--- config.mk ---
export PLATFORM = asap7
export DESIGN_NAME = elevator_scan_ctrl
export DESIGN_NICKNAME = d
export VERILOG_FILES = /design/src/rtl/elevator_scan_ctrl.sv
export SDC_FILE = /design/constraint.sdc
export NUM_CORES = 1
export LEC_CHECK = 0
export ABC_AREA = 1
export BUFFER_PORTS_ARGS = -buffer_cell BUFx2_ASAP7_75t_R
export CORE_ASPECT_RATIO = 2
export CORE_MARGIN = 1
export CORE_UTILIZATION = 50
export CORNER = TC
export DETAILED_ROUTE_END_ITERATION = 8
export GPL_TIMING_DRIVEN = 1
export PLACE_DENSITY = 0.72
export REMOVE_ABC_BUFFERS = 1
export SLEW_MARGIN = 10
export SYNTH_ARGS = -nofsm -noshare
export SYNTH_HDL_FRONTEND = slang
export SYNTH_SLANG_ARGS = --single-unit
--- constraint.sdc ---
# times in ps, capacitances in fF
create_clock -name i_clock -period 860 [get_ports i_clock]
set_input_delay 172 -clock i_clock [delete_from_list [all_inputs] [get_ports i_clock]]
set_output_delay 172 -clock i_clock [all_outputs]
set_load 1 [all_outputs]
--- src/rtl/elevator_scan_ctrl.sv ---
// Elevator core: per-floor pending bitmap, LOOK sweep scheduling, door dwell timer and fault alarm.
// Latency: a request is captured at the next edge; the motor or door command follows one edge later.
// Backpressure: none; one request per cycle is always taken, and out-of-range floors are dropped with a pulse.
module elevator_scan_ctrl #(
  parameter int pFLOOR_COUNT = 16,
  parameter int pFLOOR_WIDTH = 4,
  parameter int pDOOR_CYCLES = 32,
  parameter int pTIMER_BITS  = 6
) (
  input  logic                    i_clock,
  input  logic                    i_reset,
  input  logic                    i_req_valid,
  input  logic [pFLOOR_WIDTH-1:0] i_req_floor,
  input  logic [pFLOOR_WIDTH-1:0] i_current_floor,
  input  logic                    i_error_flag,
  input  logic                    i_error_clear,
  output logic                    o_move_up,
  output logic                    o_move_down,
  output logic                    o_open_door,
  output logic                    o_alarm,
  output logic                    o_dir_up,
  output logic [pFLOOR_COUNT-1:0] o_pending,
  output logic                    o_req_drop
);

  // Every encodable floor index gets a validity bit, so both floor inputs can index it directly.
  localparam int LP_SLOTS = 1 << pFLOOR_WIDTH;
  localparam logic [LP_SLOTS-1:0] LP_VALID = {LP_SLOTS{1'b1}} >> (LP_SLOTS - pFLOOR_COUNT);
  localparam logic [pTIMER_BITS-1:0] LP_DOOR_LAST = pTIMER_BITS'(pDOOR_CYCLES - 1);

  typedef enum logic [2:0] {
    ST_IDLE,
    ST_MOVE_UP,
    ST_MOVE_DOWN,
    ST_DOOR_OPEN,
    ST_ALARM
  } state_t;

  state_t                  r_state;
  state_t                  w_state_nxt;
  logic                    r_dir_up;
  logic                    w_dir_nxt;
  logic [pTIMER_BITS-1:0]  r_timer;
  logic [pTIMER_BITS-1:0]  w_timer_nxt;
  logic [pFLOOR_COUNT-1:0] r_pending;
  logic [pFLOOR_COUNT-1:0] w_pending_nxt;
  logic                    r_req_drop;
  logic                    w_fault;
  logic                    w_req_in_range;
  logic                    w_hold;
  logic                    w_clear_cur;
  logic                    w_pend_cur;
  logic                    w_above;
  logic                    w_below;

  // A sensor reading outside the served floors is as bad as an explicit fault.
  assign w_fault        = i_error_flag | ~LP_VALID[i_current_floor];
  assign w_req_in_range = LP_VALID[i_req_floor];
  // A call for the floor the door is open at extends the dwell instead of queuing a stop.
  assign w_hold         = (r_state == ST_DOOR_OPEN) && i_req_valid && (i_req_floor == i_current_floor);

  // Locate pending requests relative to the car.
  always_comb begin
    w_pend_cur = 1'b0;
    w_above    = 1'b0;
    w_below    = 1'b0;
    for (int k = 0; k < pFLOOR_COUNT; k++) begin
      if (r_pending[k]) begin
        if (k == int'(i_current_floor)) w_pend_cur = 1'b1;
        if (k >  int'(i_current_floor)) w_above    = 1'b1;
        if (k <  int'(i_current_floor)) w_below    = 1'b1;
      end
    end
  end

  // Next state, sweep direction and door timer; a fault overrides everything.
  always_comb begin
    w_state_nxt = r_state;
    w_dir_nxt   = r_dir_up;
    w_timer_nxt = r_timer;
    w_clear_cur = 1'b0;
    if (w_fault) begin
      w_state_nxt = ST_ALARM;
      w_timer_nxt = '0;
    end else begin
      case (r_state)
        ST_IDLE: begin
          if (w_pend_cur) begin
            w_state_nxt = ST_DOOR_OPEN;
            w_timer_nxt = '0;
            w_clear_cur = 1'b1;
          end else if (r_dir_up && w_above) begin
            w_state_nxt = ST_MOVE_UP;
          end else if (w_below) begin
            w_state_nxt = ST_MOVE_DOWN;
            w_dir_nxt   = 1'b0;
          end else if (w_above) begin
            w_state_nxt = ST_MOVE_UP;
            w_dir_nxt   = 1'b1;
          end
        end
        ST_MOVE_UP: begin
          if (w_pend_cur) begin
            w_state_nxt = ST_DOOR_OPEN;
            w_timer_nxt = '0;
            w_clear_cur = 1'b1;
          end else if (!w_above) begin
            w_state_nxt = ST_IDLE;
          end
        end
        ST_MOVE_DOWN: begin
          if (w_pend_cur) begin
            w_state_nxt = ST_DOOR_OPEN;
            w_timer_nxt = '0;
            w_clear_cur = 1'b1;
          end else if (!w_below) begin
            w_state_nxt = ST_IDLE;
          end
        end
        ST_DOOR_OPEN: begin
          if (w_hold) begin
            w_timer_nxt = '0;
          end else if (r_timer == LP_DOOR_LAST) begin
            w_state_nxt = ST_IDLE;
          end else begin
            w_timer_nxt = r_timer + pTIMER_BITS'(1);
          end
        end
        ST_ALARM: begin
          if (i_error_clear) w_state_nxt = ST_IDLE;
        end
        default: begin
          w_state_nxt = ST_IDLE;
        end
      endcase
    end
  end

  // Pending bitmap update; the stop-arrival clear beats a same-cycle request for that floor.
  always_comb begin
    w_pending_nxt = r_pending;
    for (int k = 0; k < pFLOOR_COUNT; k++) begin
      if (i_req_valid && w_req_in_range && !w_hold && (k == int'(i_req_floor))) w_pending_nxt[k] = 1'b1;
      if (w_clear_cur && (k == int'(i_current_floor))) w_pending_nxt[k] = 1'b0;
    end
  end

  // State, direction, timer, bitmap and drop-pulse registers.
  always_ff @(posedge i_clock or posedge i_reset) begin
    if (i_reset) begin
      r_state    <= ST_IDLE;
      r_dir_up   <= 1'b1;
      r_timer    <= '0;
      r_pending  <= '0;
      r_req_drop <= 1'b0;
    end else begin
      r_state    <= w_state_nxt;
      r_dir_up   <= w_dir_nxt;
      r_timer    <= w_timer_nxt;
      r_pending  <= w_pending_nxt;
      r_req_drop <= i_req_valid && !w_req_in_range;
    end
  end

  assign o_move_up   = (r_state == ST_MOVE_UP);
  assign o_move_down = (r_state == ST_MOVE_DOWN);
  assign o_open_door = (r_state == ST_DOOR_OPEN);
  assign o_alarm     = (r_state == ST_ALARM);
  assign o_dir_up    = r_dir_up;
  assign o_pending   = r_pending;
  assign o_req_drop  = r_req_drop;

endmodule

**Word-level counts from Yosys, hierarchy flattened**

Memories as Yosys holds them, arrays and structs flattened.
Index checks and enable logic that the tools add are counted.

- Order comparisons: 32
- Multipliers: 0
- Multiplexer cells: 149
- Shift operators: 0
- Divide/modulo/power cells: 0
- Add/sub/neg operators: 1
- Reduce and logical (&&, ||, !) cells: 65
- Equality and inequality tests: 44
- Bitwise gates (word level): 5

Operators with widths:

| cell | count |
|---|---|
| two-way mux 1 bit | 131 |
| == test 4 bit (first input constant) | 16 |
| logical AND 1 bit | 38 |
| two-way mux 3 bit | 12 |
| nonzero test 2 bit | 17 |
| == test 3 x 4 -> 1 bit (first input constant) | 8 |
| > comparator 4 bit (first input constant) | 8 |
| < comparator 4 bit (first input constant) | 7 |
| two-way mux 6 bit | 4 |
| == test 2 x 4 -> 1 bit (first input constant) | 4 |
| > comparator 3 x 4 -> 1 bit (first input constant) | 4 |
| < comparator 3 x 4 -> 1 bit (first input constant) | 4 |
| case mux 3 bit (5 select lines) | 1 |
| inequality test 4 bit (second input constant) | 3 |
| case mux 6 bit (2 select lines) | 1 |
| < comparator 4 x 5 -> 1 bit (second input constant) | 2 |
| == test 1 x 4 -> 1 bit (first input constant) | 2 |
| > comparator 2 x 4 -> 1 bit (first input constant) | 2 |
| zero test 4 bit | 2 |
| < comparator 1 x 4 -> 1 bit (first input constant) | 2 |
| < comparator 2 x 4 -> 1 bit (first input constant) | 2 |
| adder 6 x 1 -> 6 bit (second input constant) | 1 |
| == test 3 x 2 -> 1 bit (second input constant) | 2 |
| == test 6 x 5 -> 1 bit (second input constant) | 1 |
| 17 further kinds | 22 |

- Word-level logic and storage cells: 318
- Register bits after elaboration: 27
- Input bits: 13
- Output and inout bits: 22
- Memory bits (read-only): 32
- RAM bits: 0
- Latch bits: 0
- Memories: 2

Memories:

| name | depth | width | read ports | clocked after Yosys merged registers in | write ports | line | source |
|---|---|---|---|---|---|---|---|
| (no name shown) | 16 | 1 | 1 | 0 | 0 | 58 | `assign w_req_in_range = LP_VALID[i_req_floor];` |
| (no name shown) | 16 | 1 | 1 | 0 | 0 | 57 | `assign w_fault = i_error_flag \| ~LP_VALID[i_current_floor];` |

**Depth between registers and ports, before layout**

Gate-level depths: netlist of the first run.

- Word-level depth: 38
- Depth in mapped cells: 13
- Gate-level depth less buffers: 12

**Worst setup path after synthesis of the first run**

OpenSTA, ideal clock, no wires.

- Path type: input to register
- From: input port i_current_floor[3]
- To: register r_timer[0]
- Buffers on the path: 1
- Setup time: 20.0 ps
- Slack: 408.2 ps
- Arrival: 431.8 ps
- Stages: 12
- Cells stage by stage: BUFx6f > NAND2x2 > INVx4 > AND3x1 > AOI21x1 > NAND2x1 > NOR2x1 > NAND2x2 > INVx3 > AOI21x1 > NOR2x1 > NOR2x2

- Cells in the longest elaborated chain, start to end: 35
- Elaborated cells between the ends (all ways): 61
- Those cells by class: eq/ne: 18; mux: 36; bitwise: 2; reduce/logical: 4; memory: 1

RTL lines:

| what | line | source |
|---|---|---|
| from (decl) | 14 | `input logic [pFLOOR_WIDTH-1:0] i_current_floor,` |
| zero test 4 bit | 69 | `if (k == int'(i_current_floor)) w_pend_cur = 1'b1;` |
| two-way mux 1 bit | 69 |  |
| two-way mux 1 bit | 68 | `if (r_pending[k]) begin` |
| two-way mux 1 bit | 69 |  |
| two-way mux 1 bit | 68 |  |
| two-way mux 1 bit | 69 |  |
| two-way mux 1 bit | 68 |  |
| two-way mux 1 bit | 69 |  |
| [... 19 more ...] | n/a |  |
| two-way mux 1 bit | 69 |  |
| two-way mux 1 bit | 68 |  |
| two-way mux 1 bit | 69 |  |
| two-way mux 1 bit | 68 |  |
| two-way mux 1 bit | 69 |  |
| two-way mux 1 bit | 68 |  |
| inequality test 3 x 1 -> 1 bit (no line) | n/a |  |
| AND reduction 3 bit (no line) | n/a |  |
| to (signal assigned) | 159 | `r_timer <= w_timer_nxt;` |
| to (decl) | 43 | `logic [pTIMER_BITS-1:0] r_timer;` |

Several ways; a longest one is shown, not always the timed one. The select of a mux whose other input is x is not followed.
A chain may end at the register's enable or synchronous reset.

**Final worst setup path of the first run**

Ends and elaborated chain as after synthesis.

==> flow_metrics.tcl, run 1 <==
set metrics [dict create \
    timing.slew.headroom 0.686 \
    routed-via-count 2873 \
    globalRoute.totalOverflow 0 \
    synth_seq_area_share 0.254 \
    number_of_flip_flops_and_latches_in_the_synthesized_netlist 26 \
    num_rows 45 \
    port_buffers 33 \
    critPathKind "input pin to flop" \
    fin_skew_ps 3.81 \
    cts_inserted_buffers 3 \
    period_share 0.554 \
    grt_max_degree 27 \
    drt_first_pass_iters 3 \
    setup_violations 0 \
    fin_setup_tns_ps 0 \
    synth.largest_area_cell "DFFASRHQNx1_ASAP7_75t_R" \
    outcome "complete, no violations" \
    routed_wire_length_per_instance_um 1.87 \
    vias_per_cell 6.13 \
    synthesis.instances 325 \
    postRouteAntennaNets 0 \
    initial_utilization 0.518 \
    post_route_wl_um 878 \
    fillCellCount 460 \
    area.growth.synth_to_final_pct 14.0 \
    report.final.hold_viol_count 0 \
    period_needed_ps 476 \
    antennaDiodeCount 0 \
    final_nets 393 \
    reg2reg_depth 10 \
    synth.cell_area_sq_um 38.7 \
    worst-endpoint-arrival_ps 518 \
    clkSlewWorstSetupHoldPaths_ps 31 \
    fp.dieW_um 8.22 \
    final_cell_mix "NOR2x1_ASAP7_75t_R (52), AOI21x1_ASAP7_75t_R (49), INVx1_ASAP7_75t_R (45), BUFx2_ASAP7_75t_R (33), NAND2x1_ASAP7_75t_R (32)" \
    fin_max_slew_vios 0 \
    worstSetupStartpoint "i_current_floor[3]" \
    cts_tree "built" \
    synth_area_per_cell_sq_um 0.119 \
    critical_path.cell_chain "BUFx2 > NAND2x2 > INVx4 > AND3x1 > AOI21x1 > NAND2x1 > NOR2x1 > NAND2x2 > INVx3 > AOI21x1 > NOR2x1 > NOR2x2" \
    min_delay_path_depth 1 \
    achievable-frequency_mhz 2100 \
    synth-async-reset-ratio 1.00 \
    first_global_vias 2768 \
    cap_violations 0 \
    wire_length_of_the_first_global_routing_pass_um 1390 \
    worstPathRequired_ps 902 \
    power.leakage_nw 28.9 \
    cts.repair_timing.setup_buffer_count 0 \
    detailedRoute.firstIterationViolations 48 \
    yosysUniqueCellTypes 30 \
    most_common_cell_after_layout_fill_and_taps_aside "NOR2x1_ASAP7_75t_R" \
    setup_repair_after_global_routing_missed_its_margin "no" \
    placeableCoreArea_sq_um 74.8 \
    hold_bufs_at_cts 0 \
    power_density_nw_per_um2 3730 \
    ys.warnings.count 1 \
    worstHoldPathType "flop to flop" \
    drc_errors 0 \
    drive_gt1_frac 0.203 \
    die_height_um 14.4 \
    crit_path_max_incr_delay_ps 51 \
    die_area_sq_um 119 \
    worstSkewPairLatency_ps 58 \
    gp_congestion 0.570 \
    critical-path-slowest-cell "BUFx2_ASAP7_75t_R" \
    total_power_uw 165 \
    cts_repair_resize_count 0 \
    clk_root_buffer_cell "BUFx4_ASAP7_75t_R" \
    htree_num_levels 1 \
    vdd_drop_max_v 0.000895 \
    yosysTopAreaCellShare 0.254 \
    io_pins 35 \
    reg2reg_from "r_state[2]" \
    critical_hold_path_startpoint "r_timer[1]" \
    ys.flop_type "DFFASRHQNx1_ASAP7_75t_R" \
    worst-slew-pin-transition_ps 101 \
    footprint_of_the_flip_flops_and_latches_sq_um 9.86 \
    worst_setup_path_end_kind "flop" \
    cts.sinks 26 \
    crit_path_max_fanout 14 \
    hpwl_um 737 \
    groute.usage.overall 0.0955 \
    worst_setup_path_start_kind "input pin" \
    ctsLongestPathBuffers 2 \
    yosys-top-cells-area "DFFASRHQNx1_ASAP7_75t_R (25%), AOI21x1_ASAP7_75t_R (15%), NOR2x1_ASAP7_75t_R (12%), NAND2x1_ASAP7_75t_R (7.2%), OAI21x1_ASAP7_75t_R (6.6%)" \
    multiInputGateArea_sq_um 25.1 \
]
[logic make-up (layout without fill, tap and decap cells)]
group                     count (synthesis)  after routing  share of synthesized area
and+or+nand+nor                         145            145                      0.373
AOI/OAI and AO/OA                        83             83                      0.247
buffers and inverters                    62             91                     0.0948
DFF                                      26             26                      0.254
xor gates and xnor gates                  7              7                     0.0290
other                                     2             27                    0.00226
[synthesized netlist by cell type (2+ instances only)]
cell type	n
AND2x2_ASAP7_75t_R	8
BUFx6f_ASAP7_75t_R	4
OR3x1_ASAP7_75t_R	8
NAND2x1_ASAP7_75t_R	32
INVx1_ASAP7_75t_R	45
AO21x1_ASAP7_75t_R	5
AOI22x1_ASAP7_75t_R	3
DFFASRHQNx1_ASAP7_75t_R	26
NOR3x1_ASAP7_75t_R	7
XOR2x2_ASAP7_75t_R	5
AND3x1_ASAP7_75t_R	17
NOR2x1_ASAP7_75t_R	52
NOR2x2_ASAP7_75t_R	7
OA21x2_ASAP7_75t_R	4
NAND2x2_ASAP7_75t_R	4
XNOR2x2_ASAP7_75t_R	2
NAND3x1_ASAP7_75t_R	7
BUFx2_ASAP7_75t_R	3
INVx3_ASAP7_75t_R	2
OAI21x1_ASAP7_75t_R	22
INVx2_ASAP7_75t_R	5
AOI21x1_ASAP7_75t_R	49
[metrics by stage]
stage / instance area, sq um / worst slack (ps) / hold WS [ps] / cells / util
final: 44.1 / 384 / 61.2 / 469 / 0.590
after global routing: 44.1 / 371 / 63.7 / 469 / 0.590
after CTS: 44.1 / 389 / 62.4 / 469 / 0.590
after detailed placement: 43.8 / 328 / 63.9 / 465 / 0.585
after global placement: 43.8 / 333 / 63.2 / 465 / 0.585
after floorplan: 38.7 / 429 / 60.7 / 341 / -
[worst max-delay path: cells and delay by family]
| family | cells | cell delay [ps] |
|---|---|---|
| AO/OA/AOI/OAI | 2 | 62 |
| buffers and inverters | 3 | 85 |
| AND/OR/NAND/NOR | 7 | 190 |
[worst paths after layout]
path | to | slack, ps
min in group asynchronous | o_pending[1] | 141
max in group asynchronous | o_dir_up | 668
max reg2reg | r_timer[0] | 498
min reg2reg | r_timer[1] | 61
min | r_timer[1] | 61
max | r_timer[0] | 384
[metal layers]
layer / global-route usage / vias up / routed length (um)
M2: 0.155 / 1578 / 240
M5: 0.0442 / 0 / 52
M3: 0.238 / 140 / 535
M7: 0 / - / 0
M4: 0.0182 / 35 / 51
M6: 0 / 0 / 0
M1: - / 1120 / -
[where the power goes]
| part | internal, mW | leakage (nW) | switching, mW |
|---|---|---|---|
| Combinational | 0.0337 | 23.8 | 0.0563 |
| Sequential | 0.0447 | 4.66 | 0.0110 |
| Clock | 0.00689 | 0.435 | 0.0123 |
[area by class of cell]
class / count / area share
repair buffers: 34 / 0.0565
clock inverters: 1 / 0.00165
clock buffers: 3 / 0.00694
inverters: 53 / 0.0565
multi-input cells: 235 / 0.569
well taps: 90 / 0.0594
flip-flops and latches: 26 / 0.223
tie cells: 27 / 0.0268
[registers in the layout, summed over array words and instances (netlist names)]
register,flops
r_timer,6
o_pending,16
o_dir_up,1
r_state,3
Power figures use the tool's default switching activity.
==> inputs of run 2 (changes only) <==
- PLACE_DENSITY: 0.72 -> 0.74
- clock period: 860 -> 388 ps (I/O delays scaled with it)
==> run 2 against run 1 <==
Net effect:
- combinational power rose by 130%
- core utilization increased by 2.2 points
- flip-flop and latch count stayed put
- total power up 130%
- critical path type is now flop to flop
==> flow_metrics.tcl, run 2 (same netlist as run 1, synthesis figures left out) <==
set metrics [dict create \
    final_cell_mix "NOR2x1_ASAP7_75t_R (52), AOI21x1_ASAP7_75t_R (49), INVx1_ASAP7_75t_R (45), BUFx2_ASAP7_75t_R (33), NAND2x1_ASAP7_75t_R (32)" \
    cts.repair_timing.setup_buffer_count 0 \
    setup_violations 0 \
    cts_tree "built" \
    worst_setup_path_start_kind "flop" \
    fillCellCount 468 \
    antennaDiodeCount 0 \
    worstPathRequired_ps 429 \
    drt_first_pass_iters 2 \
    preCtsSetupSlack_ps 6.19 \
    grt_max_degree 16 \
    groute.usage.overall 0.0989 \
    wire_length_of_the_first_global_routing_pass_um 1440 \
    crit_path_max_incr_delay_ps 71 \
    grtUsagem4 0.0126 \
    clk_root_buffer_cell "BUFx4_ASAP7_75t_R" \
    drc_errors 0 \
    crit_path_max_fanout 10 \
    groute.layer.m3.usage 0.256 \
    cap_violations 0 \
    hold_bufs_at_cts 0 \
    critPathKind "flop to flop" \
    timing.slew.headroom 0.541 \
    fin_max_slew_vios 0 \
    postRouteAntennaNets 0 \
    reg2reg_from "r_state[2]" \
    final.setup.worst_slack_ps 62.5 \
    routed-via-count 3021 \
    worst_hold_slack_ps 42.7 \
    critical_hold_path_startpoint "i_error_clear" \
    globalRoute.totalOverflow 0 \
    vdd_drop_max_v 0.00192 \
    gp_congestion 0.548 \
    fin_setup_tns_ps 0 \
    clkSlewWorstSetupHoldPaths_ps 29 \
    critical-path-slowest-cell "DFFASRHQNx1_ASAP7_75t_R" \
    vias_per_cell 6.22 \
    post_route_wl_um 898 \
    most_common_cell_after_layout_fill_and_taps_aside "NOR2x1_ASAP7_75t_R" \
    report.final.hold_viol_count 0 \
    routed_wire_length_per_instance_um 1.85 \
    detailedRoute.firstIterationViolations 41 \
    setup_repair_after_global_routing_missed_its_margin "no" \
    final_nets 411 \
    total_power_uw 371 \
    achievable-frequency_mhz 3070 \
    cts.sinks 26 \
    power_density_nw_per_um2 8110 \
    cts_inserted_buffers 3 \
    placeableCoreArea_sq_um 74.8 \
    area.growth.synth_to_final_pct 18.3 \
    num_rows 45 \
    htree_num_levels 1 \
    power.leakage_nw 31.4 \
    worst-slew-pin-transition_ps 147 \
    die_height_um 14.4 \
    critical_path.cell_chain "INVx1 > OR3x1 > OR3x1 > NOR2x1 > INVx2 > NAND2x1 > OAI21x1 > AOI21x1 > BUFx6f > NOR2x1 > NOR2x2" \
    period_needed_ps 325 \
    worstSetupStartpoint "r_state[2]" \
    first_global_vias 2929 \
    die_area_sq_um 119 \
    period_share 0.839 \
    largest_reg_flops 16 \
    fp.dieW_um 8.22 \
    hpwl_um 777 \
    drive_gt1_frac 0.237 \
    grt-busiest-layer "M3" \
    m2_usage 0.160 \
    io_pins 35 \
    worstHoldPathType "input pin to flop" \
    outcome "complete, no violations" \
    worstSkewPairLatency_ps 56 \
    cts_repair_resize_count 0 \
    initial_utilization 0.518 \
    worst_setup_path_end_kind "flop" \
    port_buffers 33 \
    fin_skew_ps 3.37 \
    worst-endpoint-arrival_ps 366 \
    ctsLongestPathBuffers 2 \
]
[run 2: power by group]
group	leakage [nW]	internal, mW	total (mW)	switching (mW)
clock	0.358	0.0143	0.0396	0.0253
sequential	4.66	0.0992	0.124	0.0244
combinational	26.4	0.0812	0.208	0.127
[run 2: per-stage QoR]
stage	utilization	instance area, sq um	instances
floorplan	-	38.7	341
global placement	0.609	45.5	483
detailed placement	0.609	45.5	483
CTS	0.613	45.8	486
global route	0.613	45.8	486
finish	0.613	45.8	486
[run 2: path summary, 6_finish.rpt]
path | cells after the start | endpoint | slack, ps
max reg2reg | 11 | r_timer[0] | 63
min reg2reg | 1 | r_timer[5] | 62
max in group asynchronous | 3 | o_pending[11] | 252
min in group asynchronous | 2 | r_state[2] | 50
min | 3 | r_state[2] | 43
max | 11 | r_timer[0] | 63
[run 2: per-layer routing]
metal / vias up / part of all wire / routed length [um]
M4: 32 / 0.049 / 44
M5: 0 / 0.048 / 43
M2: 1702 / 0.27 / 243
M6: 0 / 0 / 0
M7: - / 0 / 0
M1: 1155 / - / -
M3: 132 / 0.63 / 566
[run 2: final cells by class]
cell class                      instances  area (sq um)  area share
Clock buffer                            3         0.306     0.00668
Sequential cell                        26          9.86       0.215
Inverter                               53          2.49      0.0544
Tap cell                               90          2.62      0.0573
Tie cell                               27          1.18      0.0258
Multi-Input combinational cell        235          25.1       0.548
Timing Repair Buffer                   52          4.24      0.0926
[run 2: worst max-delay path: cells and delay by family, from the launching register on]
| kind | cells | cell delay, ps |
|---|---|---|
| compound gates | 2 | 30 |
| simple gates | 6 | 139 |
| flops | 1 | 71 |
| buf+inv | 3 | 66 |
==> inputs of run 3 (changes only) <==
- ABC_AREA: 1 -> 0
- PLACE_DENSITY: 0.74 -> 0.72
- clock period: 388 -> 330 ps (I/O delays scaled with it)
==> run 3 against run 2 <==
Net effect:
- the run now ends with setup timing unresolved
- highest routed layer unchanged
- fmax fell by 1.7%
- core utilization rose by 4.2 points
- count of clock-buffer cells in the layout unchanged
- synthesized area down 14%
- die area down 11%
- sequential power up 7%
- critical endpoint is now r_state[1]
- clock power increased by 15%
- clock skew hardly changed
- largest cell class unchanged
- critical path type unchanged
==> flow_metrics.tcl, run 3 <==
set metrics [dict create \
    worstSkewPairLatency_ps 56 \
    worst-slew-pin-transition_ps 87.4 \
    worst-endpoint-arrival_ps 373 \
    stdcell_count 444 \
    synth.cell_area_sq_um 33.3 \
    die_height_um 13.5 \
    timing.slew.headroom 0.727 \
    fin_max_slew_vios 0 \
    crit_path_max_fanout 6 \
    placed_cells_incl_taps 439 \
    worstSetupStartpoint "o_pending[2]" \
    fin_skew_ps 3.40 \
    clk_root_buffer_cell "BUFx4_ASAP7_75t_R" \
    power.share.combinational 0.545 \
    synth_area_per_cell_sq_um 0.127 \
    report.final.hold_viol_count 0 \
    power.leakage_nw 32.1 \
    p_switching_uw 160 \
    placeableCoreArea_sq_um 64.9 \
    ys.flop_type "DFFASRHQNx1_ASAP7_75t_R" \
    ys.warnings.count 1 \
    yosysMostFrequentCell "INVx1_ASAP7_75t_R" \
    area.growth.synth_to_final_pct 27.5 \
    setup_repair_after_global_routing_missed_its_margin "yes" \
    drt_first_pass_iters 4 \
    drive_gt1_frac 0.372 \
    yosysTopAreaCellShare 0.296 \
    failed_checks "setup timing" \
    yosysUniqueCellTypes 37 \
    power.share.sequential 0.340 \
    final_cell_mix "BUFx3_ASAP7_75t_R (49), INVx1_ASAP7_75t_R (37), BUFx2_ASAP7_75t_R (33), DFFASRHQNx1_ASAP7_75t_R (26), TIEHIx1_ASAP7_75t_R (26)" \
    first_global_vias 2823 \
    gp_congestion 0.594 \
    antennaDiodeCount 0 \
    cap_violations 0 \
    grt_max_degree 18 \
    worstPathRequired_ps 372 \
    fin_setup_tns_ps -1.28 \
    wire_length_of_the_first_global_routing_pass_um 1350 \
    hpwl_um 743 \
    m4RoutedLength_um 63 \
    synth.largest_area_cell "DFFASRHQNx1_ASAP7_75t_R" \
    globalRoute.totalOverflow 0 \
    drc_errors 0 \
    synthesis.instances 262 \
    outcome "complete, but fails checks" \
    detailedRoute.firstIterationViolations 65 \
    synth_seq_area_share 0.296 \
    synth-async-reset-ratio 1.00 \
    power.internal_uw 232 \
    worst_hold_slack_ps 24.0 \
    wl_m2_um 222 \
    worst_setup_path_end_kind "flop" \
    yosys-top-cells-area "DFFASRHQNx1_ASAP7_75t_R (30%), AOI21x1_ASAP7_75t_R (7.7%), AO21x1_ASAP7_75t_R (5.0%), INVx1_ASAP7_75t_R (4.9%), AND3x1_ASAP7_75t_R (3.7%)" \
    groute.usage.overall 0.105 \
    period_needed_ps 331 \
    cts_inserted_buffers 3 \
    most_common_cell_after_layout_fill_and_taps_aside "BUFx3_ASAP7_75t_R" \
    detailroute.wirelength.m3_um 544 \
    preCtsSetupSlack_ps -50.5 \
    period_share 1.00 \
    power_density_nw_per_um2 9220 \
    postRouteAntennaNets 0 \
    largest_reg_flops 16 \
    cts_repair_resize_count 0 \
    worstHoldPathType "input pin to asynchronous set/reset pin" \
    reg2reg_from "o_pending[2]" \
    initial_utilization 0.514 \
    power.clock.fraction 0.116 \
    port_buffers 33 \
    synth_common_cells "INVx1_ASAP7_75t_R (37), DFFASRHQNx1_ASAP7_75t_R (26), AOI21x1_ASAP7_75t_R (22)" \
    achievable-frequency_mhz 3020 \
    final_nets 375 \
    final.setup.worst_slack_ps -1.28 \
    die_area_sq_um 105 \
    worst_setup_path_start_kind "flop" \
    cts.sinks 26 \
    num_rows 42 \
    reg2reg_depth 8 \
    cts_tree "built" \
    vdd_drop_max_v 0.00581 \
    ctsLongestPathBuffers 2 \
    clkSlewWorstSetupHoldPaths_ps 28 \
    number_of_flip_flops_and_latches_in_the_synthesized_netlist 26 \
    p_sw_frac 0.407 \
    fp.dieW_um 7.77 \
    setup_violations 1 \
    htree_num_levels 1 \
    io_pins 35 \
    routed-via-count 2921 \
    routed_wire_length_per_instance_um 1.96 \
    post_route_wl_um 870 \
    critPathKind "flop to flop" \
    vias_per_cell 6.58 \
]
-- run 3: changes by cell type in the layout (fill, tap and decap cells not counted), moves of 8 or more --
cell | before | now
AO21x1_ASAP7_75t_R | 5 | 19
AOI21x1_ASAP7_75t_R | 49 | 22
BUFx3_ASAP7_75t_R | 16 | 49
INVx1_ASAP7_75t_R | 45 | 37
NAND2x1_ASAP7_75t_R | 32 | 9
NOR2x1_ASAP7_75t_R | 52 | 12
OA21x2_ASAP7_75t_R | 4 | 12
OAI21x1_ASAP7_75t_R | 22 | 5
-- run 3: cell families after synthesis --
group	share of synthesized area
buffers and inverters	0.107
and+or+nand+nor	0.239
DFF	0.296
other	0.00262
AOI/OAI and AO/OA	0.337
xor gates and xnor gates	0.0192
-- run 3: path summary, 6_finish.rpt --
kind,slack (ps),end
worst max-delay path,-1,r_state[1]
worst min-delay path,24,r_state[2]
worst max register to register,-1,r_state[1]
worst min register to register,59,o_pending[1]
max in group asynchronous,228,o_pending[10]
min in group i_clock,30,r_state[2]
-- run 3: final cells by class --
cell class	instances	area, sq um
fill	388	22.4
multi-input combinational	181	19.8
sequential	26	9.86
timing repair buffer	86	7.28
tap	84	2.45
inverter	37	1.62
tie	27	1.18
clock buffer	3	0.306
-- run 3: routing by layer --
layer,global-route usage,share of wire,vias up
M1,-,-,1112
M2,0.164,0.26,1609
M3,0.273,0.63,168
M4,0.0150,0.072,32
M5,0.0421,0.045,0
M6,0,0,0
M7,0,0,-
-- run 3: through the flow --
| stage | area (sq um) | power, mW | utilization |
|---|---|---|---|
| 6_report | 42.5 | 0.392 | 0.655 |
| 5_1_grt | 42.5 | 0.406 | 0.655 |
| 3_3_place_gp | 42.0 | 0.346 | 0.648 |
| 3_5_place_dp | 42.0 | 0.347 | 0.648 |
| 4_1_cts | 42.4 | 0.392 | 0.654 |
| 2_1_floorplan | 32.5 | 0.261 | - |
-- run 3: critical path: stages, from the launching register on --
cell and delay, ps:
DFFASRHQNx1_ASAP7_75t_R 87, BUFx3_ASAP7_75t_R 30, NAND2x1_ASAP7_75t_R 12, AO221x1_ASAP7_75t_R 32, OR4x1_ASAP7_75t_R 45, OR4x1_ASAP7_75t_R 43
AO31x2_ASAP7_75t_R 22, NAND2x1_ASAP7_75t_R 12, AO221x2_ASAP7_75t_R 32
-- run 3: timing repair --
| item | in CTS | in global routing |
|---|---|---|
| hold buffers | 0 | 0 |
| setup endpoints to repair | 11 | 15 |
| setup buffers | 1 | 1 |
| pin swaps | 2 | 2 |
-- run 3: power by group through the flow --
stage	sequential (mW)	clock, mW	combinational (mW)
floorplan	0.139	0	0.122
global placement	0.136	0	0.210
detailed placement	0.136	0	0.211
CTS	0.133	0.0457	0.213
global route	0.134	0.0492	0.223
finish	0.133	0.0454	0.214
